$ cat src/rtl/steamer_sram_responder.sv
// STEAMER16 bus responder driving an external asynchronous 16-bit SRAM.
// Optional write protection above ROM_BASE: compile with STEAMER_SRAM_ROMPROT_EN.
//
// state  | meaning
// IDLE   | waiting for a request; the only state that samples bus inputs
// SETUP  | chip enable, address and byte lanes asserted one cycle before the strobe
// STROBE | oe_n or we_n low for WAIT_STATES cycles
// HOLD   | strobe released, CE and write data held; ack returned if cyc_i is still high
module steamer_sram_responder #(
  parameter int unsigned WAIT_STATES = 2,
  parameter logic [14:0] ROM_BASE    = 15'h7C00
) (
  input  logic        clk_i,
  input  logic        res_ni,
  input  logic [14:0] adr_i,
  input  logic        we_i,
  input  logic        cyc_i,
  input  logic [1:0]  stb_i,
  input  logic [15:0] dat_i,
  output logic [15:0] dat_o,
  output logic        ack_o,
  output logic [14:0] sram_adr_o,
  input  logic [15:0] sram_dq_i,
  output logic [15:0] sram_dq_o,
  output logic        sram_dq_oe_o,
  output logic        sram_ce_n_o,
  output logic        sram_oe_n_o,
  output logic        sram_we_n_o,
  output logic        sram_ub_n_o,
  output logic        sram_lb_n_o
);

  localparam logic [3:0] WS_CNT = WAIT_STATES[3:0];

  typedef enum logic [1:0] {IDLE, SETUP, STROBE, HOLD} state_t;

  state_t      state_q, state_d;
  logic [3:0]  cnt_q, cnt_d;
  logic [14:0] adr_q;
  logic        we_q;
  logic [1:0]  stb_q;
  logic [15:0] wdat_q;
  logic        null_q;
  logic [15:0] rdat_q;
  logic        capture;
  logic        active;
  logic        wr_prot;
  logic        wr_ok;

`ifdef STEAMER_SRAM_ROMPROT_EN
  assign wr_prot = (adr_q >= ROM_BASE);
`else
  logic rom_base_unused;
  assign rom_base_unused = ^ROM_BASE;
  assign wr_prot = 1'b0;
`endif

  always_ff @(posedge clk_i or negedge res_ni) begin
    if (!res_ni) begin
      state_q <= IDLE;
      cnt_q   <= '0;
    end else begin
      state_q <= state_d;
      cnt_q   <= cnt_d;
    end
  end

  always_comb begin
    state_d = state_q;
    cnt_d   = cnt_q;
    capture = 1'b0;
    case (state_q)
      IDLE: begin
        if (cyc_i) state_d = (stb_i == 2'b00) ? HOLD : SETUP;
      end
      SETUP: begin
        cnt_d   = WS_CNT;
        state_d = STROBE;
      end
      STROBE: begin
        cnt_d = cnt_q - 4'd1;
        if (cnt_q == 4'd1) begin
          capture = ~we_q;
          state_d = HOLD;
        end
      end
      HOLD: begin
        state_d = IDLE;
      end
      default: state_d = IDLE;
    endcase
  end

  // Request registers load only in IDLE so mid-access bus changes are ignored.
  always_ff @(posedge clk_i or negedge res_ni) begin
    if (!res_ni) begin
      adr_q  <= '0;
      we_q   <= 1'b0;
      stb_q  <= 2'b00;
      wdat_q <= '0;
      null_q <= 1'b0;
    end else if (state_q == IDLE && cyc_i) begin
      null_q <= (stb_i == 2'b00);
      if (stb_i != 2'b00) begin
        adr_q  <= adr_i;
        we_q   <= we_i;
        stb_q  <= stb_i;
        wdat_q <= dat_i;
      end
    end
  end

  always_ff @(posedge clk_i or negedge res_ni) begin
    if (!res_ni) rdat_q <= '0;
    else if (capture) rdat_q <= sram_dq_i;
  end

  // A null request passes through HOLD without touching the SRAM.
  assign active = (state_q == SETUP) || (state_q == STROBE) ||
                  ((state_q == HOLD) && !null_q);
  assign wr_ok  = we_q && !wr_prot;

  assign sram_adr_o   = adr_q;
  assign sram_dq_o    = wdat_q;
  assign sram_ce_n_o  = ~active;
  assign sram_ub_n_o  = ~(active && stb_q[1]);
  assign sram_lb_n_o  = ~(active && stb_q[0]);
  assign sram_oe_n_o  = ~((state_q == STROBE) && !we_q);
  assign sram_we_n_o  = ~((state_q == STROBE) && wr_ok);
  assign sram_dq_oe_o = active && wr_ok;
  assign ack_o        = (state_q == HOLD) && cyc_i;
  assign dat_o        = rdat_q;

endmodule

$ cat config.mk
export PLATFORM = ihp-sg13g2
export DESIGN_NAME = steamer_sram_responder
export DESIGN_NICKNAME = d
export VERILOG_FILES = /design/src/rtl/steamer_sram_responder.sv
export SDC_FILE = /design/constraint.sdc
export NUM_CORES = 1
export LEC_CHECK = 0
export BUFFER_PORTS_ARGS = -buffer_cell sg13g2_buf_2
export CORE_ASPECT_RATIO = 0.8
export CORE_MARGIN = 35
export CORE_UTILIZATION = 45
export CTS_BUF_LIST = sg13g2_buf_2
export DETAILED_ROUTE_END_ITERATION = 16
export PLACE_DENSITY_LB_ADDON = 0.25
export REMOVE_ABC_BUFFERS = 1
export SETUP_SLACK_MARGIN = 0.15
export SLEW_MARGIN = 15
export SYNTH_ARGS = -nofsm -noshare
export SYNTH_HDL_FRONTEND = slang
export SYNTH_SLANG_ARGS = --single-unit
$ cat constraint.sdc
create_clock -name clk_i -period 1.1 [get_ports clk_i]
set_input_delay 0.22 -clock clk_i [delete_from_list [all_inputs] [get_ports clk_i]]
set_output_delay 0.22 -clock clk_i [all_outputs]
set_load 0.05 [all_outputs]
Yosys cells after proc, flatten, opt, wreduce, memory -nomap -nowiden
Index checks and enable logic that the tools add are counted.
Widths: inputs -> output; s select.
{ "op_classes": {"n_eq_ne": 6, "add_sub_neg": 1, "reduce_logical": 18, "muxes": 7, "bitwise": 6} }
{ "op_table": {"columns": ["operator", "count"], "rows": [
  ["$logic_and 1x1->1", 8],
  ["$pmux 2 s4", 1],
  ["$pmux 4 s2", 1],
  ["$mux 2", 3],
  ["$not 1->1", 6],
  ["$eq 2x2->1 const B", 2],
  ["$eq 4x1->1 const B", 1],
  ["$logic_not 2->1", 2],
  ["$ne 2x2->1 const B", 2],
  ["$reduce_and 2->1", 2],
  ["$reduce_bool 2->1", 2],
  ["$sub 4x1->4 const B", 1],
  ["$eq 2x1->1 const B", 1],
  ["$logic_not 1->1", 2],
  ["$logic_or 1x1->1", 2],
  ["$mux 1", 2]
]} }
{ "word_totals": {"input_bits": 53, "regBits": 57} }

Longest topological paths before layout
Gate-level depths: netlist (run 1).
{ "depth": {"ltp_word": 5, "ltp_mapped": 6, "depth_no_buf": 3} }

Least setup slack after synthesis (run 1)
Ideal clock, no wire load.
{ "synth_timing": {"path_kind": "reg-to-reg", "from": "reg cnt_q[1]", "to": "reg rdat_q[0], in the netlist dat_o[0]", "setup_slack_ns": -0.030, "path_buffers": 1, "setup_ns": 0.123, "arrival_time_ns": 1.007, "path_stages_with_launch": 5, "cell_sequence": "dfrbpq_1 > or2_2 > nor4_2 > buf_8 > mux2_1"} }
{ "synth_between": {"elab_chain_cells": 3} }
{ "synth_rtl": {"columns": ["element", "line", "text"], "rows": [
  ["from (decl)", "38", "logic [3:0] cnt_q, cnt_d;"],
  ["from (signal assigned)", "64", "cnt_q <= cnt_d;"],
  ["$eq 4x1->1", "82", "if (cnt_q == 4'd1) begin"],
  ["$mux 1", "82", null],
  ["$mux 1", "72", "case (state_q)"],
  ["to (signal assigned)", "115", "else if (capture) rdat_q <= sram_dq_i;"],
  ["to (decl)", "44", "logic [15:0] rdat_q;"]
]} }
Every way passes these cells.
A chain may end at the register's enable or synchronous reset.

Worst setup path in the final report (run 1)
{ "layout_timing": {"from": "reg state_q[1]", "to": "out sram_we_n_o"} }
{ "layout_between": {"elab_chain_cells": 3} }
{ "layout_rtl": {"columns": ["element", "line", "text"], "rows": [
  ["from (decl)", "37", "state_t state_q, state_d;"],
  ["from (signal assigned)", "63", "state_q <= state_d;"],
  ["$eq 2x2->1", "129", "assign sram_we_n_o = ~((state_q == STROBE) && wr_ok);"],
  ["$logic_and 1x1->1", "129", null],
  ["$not 1->1", "129", null],
  ["to (decl)", "28", "output logic sram_we_n_o,"]
]} }
Every way passes these cells.

==> results of run 1 <==
power by group through the flow:
| stage | Sequential [W] | Combinational, W | Clock (W) |
|---|---|---|---|
| floorplan | 0.00593 | 0.00130 | 0 |
| global placement | 0.00458 | 0.00389 | 0 |
| detailed placement | 0.00459 | 0.00392 | 0 |
| CTS | 0.00456 | 0.00433 | 0.000787 |
| global route | 0.00462 | 0.00465 | 0.000864 |
| finish | 0.00455 | 0.00440 | 0.000769 |
repair_timing:
action,CTS,global route
endpoints found under the hold margin,0,0
setup endpoints to repair,52,64
pin swaps,6,6
gates resized for setup,37,9
setup buffers,14,4
flip-flops by register name, summed over array words and instances (netlist names):
register	flops
dat_o	16
sram_dq_o	16
sram_adr_o	15
cnt_q	4
state_q	2
stb_q	2
null_q	1
we_q	1
worst min-delay path by stage:
stage | from | end | cells after the start
global route | sram_dq_i[13] | dat_o[13] | 2
finish | adr_i[11] | sram_adr_o[11] | 2
CTS | adr_i[11] | sram_adr_o[11] | 2
detailed placement | stb_q[0] | stb_q[0] | 2
floorplan | stb_q[0] | stb_q[0] | 2
global placement | state_q[0] | state_q[0] | 1
critical path: stages (launching register included):
cell      delay [ns]
dfrbpq_2        0.21
buf_1           0.09
nor2b_2         0.14
nand2_1         0.07
buf_4           0.12
metrics by stage:
stage	TNS (ns)	std cells	hold slack (ns)	worst slack [ns]	power [W]
2_1_floorplan	-31.93	154	0.277	-0.834	0.00723
4_1_cts	-0.220	325	0.0885	-0.0476	0.00968
6_report	-0.196	329	0.103	-0.0494	0.00972
3_3_place_gp	0	287	0.286	0.0653	0.00848
5_1_grt	-0.898	329	0.0540	-0.132	0.0101
3_5_place_dp	0	287	0.292	0.0373	0.00851
layout make-up:
type	instances	area (um^2)
Inverter	3	18.1
Sequential cell	57	2800
Clock inverter	7	38.1
Fill cell	427	3000
Timing Repair Buffer	151	1650
Clock buffer	17	154
Multi-Input combinational cell	94	1360
layout by cell type (no fill, tap or decap), drive strengths merged, types with 4 or more instances in the layout:
| master | netlist | final |
|---|---|---|
| buf | 7 | 168 |
| dfrbpq | 57 | 57 |
| mux2 | 49 | 49 |
| inv | 3 | 10 |
| nand2 | 7 | 7 |
| nand3 | 5 | 5 |
| o21ai | 4 | 4 |
| and2 | 4 | 4 |
| nor2 | 4 | 4 |
| nand2b | 4 | 4 |
layer usage:
layer | vias to the layer above | track usage, % | routed length [um] | share of wire (%)
Metal5 | - | 0 | 0 | 0
Metal4 | 0 | 0 | 6 | 0.057
Metal1 | 941 | - | - | -
Metal2 | 755 | 10.4 | 5020 | 48
Metal3 | 6 | 9.60 | 5450 | 52
cell families (layout without fill, tap and decap cells):
| kind of cell | count (synthesis) | in the layout | synth area share, % |
|---|---|---|---|
| simple gates | 34 | 34 | 7.64 |
| xor+xnor | 1 | 1 | 0.341 |
| compound gates | 10 | 10 | 2.35 |
| flops | 57 | 57 | 65.7 |
| buf+inv | 10 | 178 | 2.77 |
| mux | 49 | 49 | 21.2 |
==> impl_metrics.yaml, run 1 <==
outcome:
  status: "finished with violations"
  violations: "fanout limit, setup timing"
route:
  drt_iter0_drc: 66
  dr_total_vias: 1702
  wirelength_mm: 10.5
  wl_per_cell_um: 31.8
  dr.pass1.iters: 2
  ant_nets: 0
  via_per_inst: 5.17
  drc: 0
global_routing:
  grt_pass1_wl_mm: 14.5
  overflow: 0
  grt_antenna_before_repair: 0
  grt_max_degree: 17
  grt_pass1_vias: 1948
  grt.total_usage_pct: 5.00
worst_setup_path:
  cp.required_ns: 0.88
  reg2reg_slack_ns: 0.05
  crit_path_end_kind: "output pin"
  crit_fanout: 4
  critPathKind: "reg -> out"
  crit_start: "state_q[1]"
  startpoint_type: "register"
  worst_r2r_endpoint: "sram_adr_o[8]"
  cp-endpoint: "sram_we_n_o"
  timing.rr.start: "state_q[1]"
  rr_worst_depth: 7
  cp_data_arrival_time_ns: 0.93
synth:
  synthTopCellsByArea: "dfrbpq_1, mux2_1, mux2_2"
  synth_cells: 161
  yosys_warnings: 1
  synth_seq_cells: 57
  ys.flop_type: "dfrbpq_1"
  yosysTopAreaCell: "dfrbpq_1"
  synth.most_common_cell: "dfrbpq_1"
  syn_area_mm2: 0.00425
  synth_common_cells: "dfrbpq_1, mux2_1, mux2_2, nand2_1, nand3_1"
  yosysTopAreaCellShare_pct: 65.7
  synth_cell_types: 26
  yosysSeqAreaShare_pct: 65.7
  avgSynthCellArea_um2: 26.4
pwr:
  p_sw_w: 0.00338
  seq_power_share_pct: 46.8
  powerDensity_mw_per_mm2: 1620
  p_leak_nw: 238
  p_clk_share_pct: 7.9
  p_int_w: 0.00635
  p_sw_share_pct: 34.7
  ir_worst_vdd_v: 0.0136
  combinationalPowerShare_pct: 45.3
finish:
  fin_area_mm2: 0.00602
  diodes: 0
  area_delta_synth_final_pct: 41.5
  drive_gt1_share_pct: 49.2
  nets: 377
  fin_util_pct: 66.7
min_path:
  holdCritPathClass: "in -> reg"
timing:
  max_slew_margin_pct: 92.2
  fin_crit_ns: 1.15
  final.setup_skew_ns: 0.00997
  worstMarginPinSlew_ns: 0.196
  fmax_ghz: 0.870
  rsz0062_at_grt: "true"
  timing_hold_violations_final: 0
  period_share_pct: 104
  finalSetupViolations: 7
  drv_fanout: 1
  drv_slew: 0
  finalWorstSetupSlack_ns: -0.0494
placed_design:
  hpwl_mm: 8.46
  numPortBuffers: 106
  place_congestion: 0.585
  post_dp_cell_area_mm2: 0.00537
die:
  initial_core_util_pct: 47.1
  core_mm2: 0.00902
  ios: 107
  die_y_um: 157
  die-width_um: 179
  tap_cells: 0
  dieArea_mm2: 0.0280
  fp-row-count: 22
clock_tree:
  cts_root_buffer: "buf_2"
  clock_sinks: 57
  cts_buffer_depth: 2
  cts_made_buffers: 17
  cts_tree: "done"
  clk_latency_ns: 0.30
  h-tree-depth: 4
  clkTransAtPathRegs_ns: 0.06
  hold_buffers: 0
run:
  cap_violations: 0
Power figures use the tool's default switching activity.
==> inputs of run 2 (changes only) <==
--- a/config.mk
+++ b/config.mk
@@ -12,7 +12,6 @@
 export CTS_BUF_LIST = sg13g2_buf_2
 export DETAILED_ROUTE_END_ITERATION = 16
 export PLACE_DENSITY_LB_ADDON = 0.25
-export REMOVE_ABC_BUFFERS = 1
 export SETUP_SLACK_MARGIN = 0.15
 export SLEW_MARGIN = 15
 export SYNTH_ARGS = -nofsm -noshare
==> impl_metrics.yaml, run 2 (same netlist as run 1, synthesis figures left out) <==
worst_setup_path:
  timing.rr.start: "state_q[1]"
  cp-endpoint: "sram_ub_n_o"
  crit_path_end_kind: "output pin"
  crit_start: "state_q[0]"
  rr_worst_depth: 11
  worst_r2r_endpoint: "cnt_q[3]"
  cp_data_arrival_time_ns: 0.96
  reg2reg_slack_ns: -0.03
  crit_fanout: 5
  critPathKind: "reg -> out"
  startpoint_type: "register"
  cp.required_ns: 0.88
pwr:
  p_clk_share_pct: 7.6
  p_sw_share_pct: 34.0
  ir_worst_vdd_v: 0.0109
  p_int_w: 0.00681
  powerDensity_mw_per_mm2: 1610
  p_leak_nw: 224
  p_sw_w: 0.00352
  combinationalPowerShare_pct: 47.7
  power_w: 0.0103
  seq_power_share_pct: 44.7
global_routing:
  grt_pass1_wl_mm: 15.1
  grt_pass1_vias: 1981
  grt_max_degree: 17
  overflow: 0
  grt_antenna_before_repair: 0
  grt.total_usage_pct: 5.21
timing:
  period_share_pct: 107
  finalSetupViolations: 18
  final.setup_skew_ns: 0.00861
  timing_hold_violations_final: 0
  setup-tns-final_ns: -0.431
  max_slew_margin_pct: 92.0
  rsz0062_at_grt: "true"
  fin_crit_ns: 1.18
  worstMarginPinSlew_ns: 0.200
  drv_fanout: 1
  finalWorstSetupSlack_ns: -0.0753
  fmax_ghz: 0.851
  drv_slew: 0
finish:
  diodes: 0
  fin_util_pct: 71.0
  final_common_cell: "buf_2"
  final_cell_mix: "buf_2, dfrbpq_1, mux2_1"
  multi_input_area_mm2: 0.00137
  fill_cells: 401
  fin_area_mm2: 0.00640
  nets: 379
  area_delta_synth_final_pct: 50.6
  drive_gt1_share_pct: 52.3
  seqCellArea_mm2: 0.00280
placed_design:
  numPortBuffers: 106
  place_congestion: 0.557
  dp_slack_ns: 0.0375
  hpwl_mm: 8.71
  post_dp_cell_area_mm2: 0.00538
outcome:
  violations: "fanout limit, setup timing"
  status: "finished with violations"
die:
  initial_core_util_pct: 47.1
  core_mm2: 0.00902
  die_y_um: 157
  tap_cells: 0
  fp-row-count: 22
  die-width_um: 179
  dieArea_mm2: 0.0280
  ios: 107
clock_tree:
  cts_tree: "done"
  cts_buffer_depth: 2
  clk_latency_ns: 0.32
  clock_sinks: 57
  cts_made_buffers: 17
  hold_buffers: 0
  h-tree-depth: 4
  cts_root_buffer: "buf_2"
  clkTransAtPathRegs_ns: 0.06
run:
  cap_violations: 0
route:
  via_per_inst: 5.28
  drc: 0
  wirelength_mm: 11.0
  dr.pass1.iters: 4
  drt_iter0_drc: 81
  wl_per_cell_um: 33.3
  dr_total_vias: 1749
  ant_nets: 0
synth:
  syn_nets: 214
min_path:
  holdCritPathClass: "in -> reg"
run 2: per-stage QoR:
step	hold slack [ns]	std cells
after detailed placement	0.306	287
final	0.0891	331
after global routing	0.0399	331
after global placement	0.304	287
after CTS	0.0818	330
after floorplan	0.286	161
run 2: metal layers:
layer	vias up	share of wire (%)	wire length, um	GRT usage (%)
Metal1	943	-	-	-
Metal2	802	60	6560	13.5
Metal3	4	40	4440	7.95
Metal4	0	0.10	11	0
Metal5	-	0	0	0
run 2: area by class of cell:
class,instances,share of cell area [%]
inverters,3,0.283
clock inverters,7,0.595
multi-input cells,94,21.4
clock buffers,17,2.41
repair buffers,153,31.6
flip-flops and latches,57,43.7
run 2: worst max-delay path, stage by stage, from the launching register on:
cell,delay (ns)
dfrbpq_2,0.21
and2_2,0.11
a21oi_2,0.09
buf_8,0.10
nand2_2,0.05
buf_8,0.09
run 2: worst min path at each step:
stage              from            end  slack [ns]  cells after the start
2_1_floorplan  stb_q[0]       stb_q[0]        0.29                      2
3_3_place_gp   stb_q[0]       stb_q[0]        0.30                      2
3_5_place_dp   stb_q[0]       stb_q[0]        0.31                      2
4_1_cts        dat_i[1]   sram_dq_o[1]        0.08                      2
5_1_grt        adr_i[3]  sram_adr_o[3]        0.04                      2
6_report       dat_i[1]   sram_dq_o[1]        0.09                      2
run 2: power by group through the flow:
stage               registers, W  logic, W  clock network [W]
finish                   0.00462   0.00493           0.000783
global route             0.00470   0.00517           0.000892
CTS                      0.00460   0.00451           0.000798
detailed placement       0.00463   0.00392                  0
global placement         0.00462   0.00388                  0
floorplan                0.00591   0.00138                  0
run 2: what timing repair did:
item	CTS	global route
gates resized for setup	42	45
setup endpoints to repair	45	81
setup buffers	19	1
cloned	0	0
pin swaps	7	3
==> inputs of run 3 (changes only) <==
--- a/config.mk
+++ b/config.mk
@@ -9,9 +9,9 @@
 export CORE_ASPECT_RATIO = 0.8
 export CORE_MARGIN = 35
 export CORE_UTILIZATION = 45
-export CTS_BUF_LIST = sg13g2_buf_2
+export CTS_BUF_LIST = sg13g2_buf_2 sg13g2_buf_4 sg13g2_buf_8
 export DETAILED_ROUTE_END_ITERATION = 16
-export PLACE_DENSITY_LB_ADDON = 0.25
+export PLACE_DENSITY = 0.79
 export SETUP_SLACK_MARGIN = 0.15
 export SLEW_MARGIN = 15
 export SYNTH_ARGS = -nofsm -noshare
==> impl_metrics.yaml, run 3 (same netlist as run 1, synthesis figures left out) <==
outcome:
  status: "finished with violations"
  violations: "fanout limit, setup timing"
timing:
  timing.hold.ws_ns: 0.0827
  final.setup_skew_ns: 0.00440
  rsz0062_at_grt: "true"
  fin_crit_ns: 1.27
  finalSetupViolations: 7
  period_share_pct: 115
  drv_slew: 0
  fmax_ghz: 0.790
  max_slew_margin_pct: 91.6
  drv_fanout: 1
  worstMarginPinSlew_ns: 0.210
  timing_hold_violations_final: 0
  finalWorstSetupSlack_ns: -0.166
global_routing:
  grt_antenna_before_repair: 0
  grt_max_degree: 17
  grt_pass1_wl_mm: 15.7
  overflow: 0
  grt.total_usage_pct: 5.44
  grt_pass1_vias: 1990
die:
  dieArea_mm2: 0.0280
  ios: 107
  fp-row-count: 22
  core_mm2: 0.00902
  tap_cells: 0
  initial_core_util_pct: 47.1
  die_y_um: 157
  die-width_um: 179
pwr:
  p_sw_w: 0.00360
  ir_worst_vdd_v: 0.0142
  p_sw_share_pct: 33.3
  seq_power_share_pct: 42.4
  power_w: 0.0108
  p_leak_nw: 234
  p_clk_share_pct: 17.4
  powerDensity_mw_per_mm2: 1750
  combinationalPowerShare_pct: 40.3
  p_int_w: 0.00721
worst_setup_path:
  rr_worst_depth: 7
  cp_cell_sequence: "buf_8 -> and2_1 -> a21oi_2 -> buf_2 -> inv_2 -> buf_8"
  crit_path_end_kind: "output pin"
  crit_slowest_cell: "dfrbpq_2"
  max_stage_delay_ns: 0.19
  crit_top_cell: "buf_8"
  crit_fanout: 4
  path_depth: 6
  critical-path-top-delay-family: "buffers and inverters"
  path_buf_inv: 4
  critPathKind: "reg -> out"
  cp.required_ns: 0.88
  startpoint_type: "register"
  cp_data_arrival_time_ns: 1.05
finish:
  final_common_cell: "buf_2"
  drive_gt1_share_pct: 52.6
  fin_util_pct: 68.4
  nets: 371
  area_delta_synth_final_pct: 45.2
  fill_cells: 406
  diodes: 0
  final_cell_mix: "buf_2, dfrbpq_1, mux2_1"
clock_tree:
  cts_buffer_depth: 2
  clock_sinks: 57
  cts_root_buffer: "buf_4"
  cts_made_buffers: 17
  clk_latency_ns: 0.33
  h-tree-depth: 4
  clkTransAtPathRegs_ns: 0.03
  cts_tree: "done"
synth:
  syn_nets: 214
route:
  wirelength_mm: 11.1
  via_per_inst: 5.23
  wl_per_cell_um: 33.4
  drt_iter0_drc: 100
  dr_total_vias: 1730
  ant_nets: 0
  dr.pass1.iters: 3
  drc: 0
run:
  cap_violations: 0
min_path:
  whs_path_depth: 2
  holdCritPathClass: "in -> reg"
placed_design:
  hpwl_mm: 9.13
  place_congestion: 0.597
  numPortBuffers: 106
==> run 3: worst paths after layout <==
| path | start | end | slack [ns] |
|---|---|---|---|
| worst max-delay path | state_q[1] | sram_ce_n_o | -0.17 |
| worst min-delay path | sram_dq_i[3] | dat_o[3] | 0.08 |
| worst max register to register | state_q[1] | dat_o[5] | 0.02 |
| worst min register to register | sram_adr_o[4] | sram_adr_o[4] | 0.31 |
| max in group asynchronous | res_ni | sram_dq_o[8] | 0.65 |
| min in group asynchronous | res_ni | sram_dq_o[0] | 0.16 |
==> run 3: per-stage QoR <==
stage	instance area (um^2)	setup WS, ns	cells	setup TNS, ns
floorplan	4260	-0.0274	161	-0.274
global placement	5430	-0.0267	290	-0.542
detailed placement	5430	-0.0718	290	-1.54
CTS	6140	-0.152	330	-0.987
global route	6170	-0.223	331	-1.54
finish	6170	-0.166	331	-0.880
==> run 3: worst reg2reg max path, delay by kind of cell (launching register included) <==
| kind | cells | stage delay, ns |
|---|---|---|
| buffers and inverters | 4 | 0.38 |
| AND/OR/NAND/NOR | 2 | 0.21 |
| multiplexers | 1 | 0.16 |
| flip-flops | 1 | 0.20 |
==> run 3: power by group through the flow <==
| stage | logic, W | registers, W | clock network [W] |
|---|---|---|---|
| after floorplan | 0.00138 | 0.00591 | 0 |
| after global placement | 0.00397 | 0.00457 | 0 |
| after detailed placement | 0.00404 | 0.00459 | 0 |
| after CTS | 0.00435 | 0.00459 | 0.00191 |
| after global routing | 0.00458 | 0.00467 | 0.00200 |
| final | 0.00435 | 0.00458 | 0.00188 |
==> run 3: layout make-up <==
cell class	count	area (um^2)	share of cell area, %
sequential	57	2800	45.3
timing repair buffer	145	1490	24.1
multi-input combinational	94	1360	22.1
clock buffer	25	464	7.52
clock inverter	7	38.1	0.617
inverter	3	18.1	0.294
==> run 3: repair_timing <==
item | CTS | global route
hold buffers | 0 | 0
setup buffers | 8 | 1
endpoints found under the setup margin | 56 | 26
gates cloned | 0 | 0
pin swaps | 7 | 3
gates resized for setup | 26 | 5
==> run 3: metal layers <==
| metal | part of all wire, % | GRT usage (%) | wire length, um | vias up |
|---|---|---|---|---|
| Metal2 | 53 | 13.0 | 5860 | 792 |
| Metal1 | - | - | - | 932 |
| Metal3 | 47 | 9.13 | 5170 | 6 |
| Metal4 | 0.28 | 0 | 31 | 0 |
| Metal5 | 0 | 0 | 0 | - |
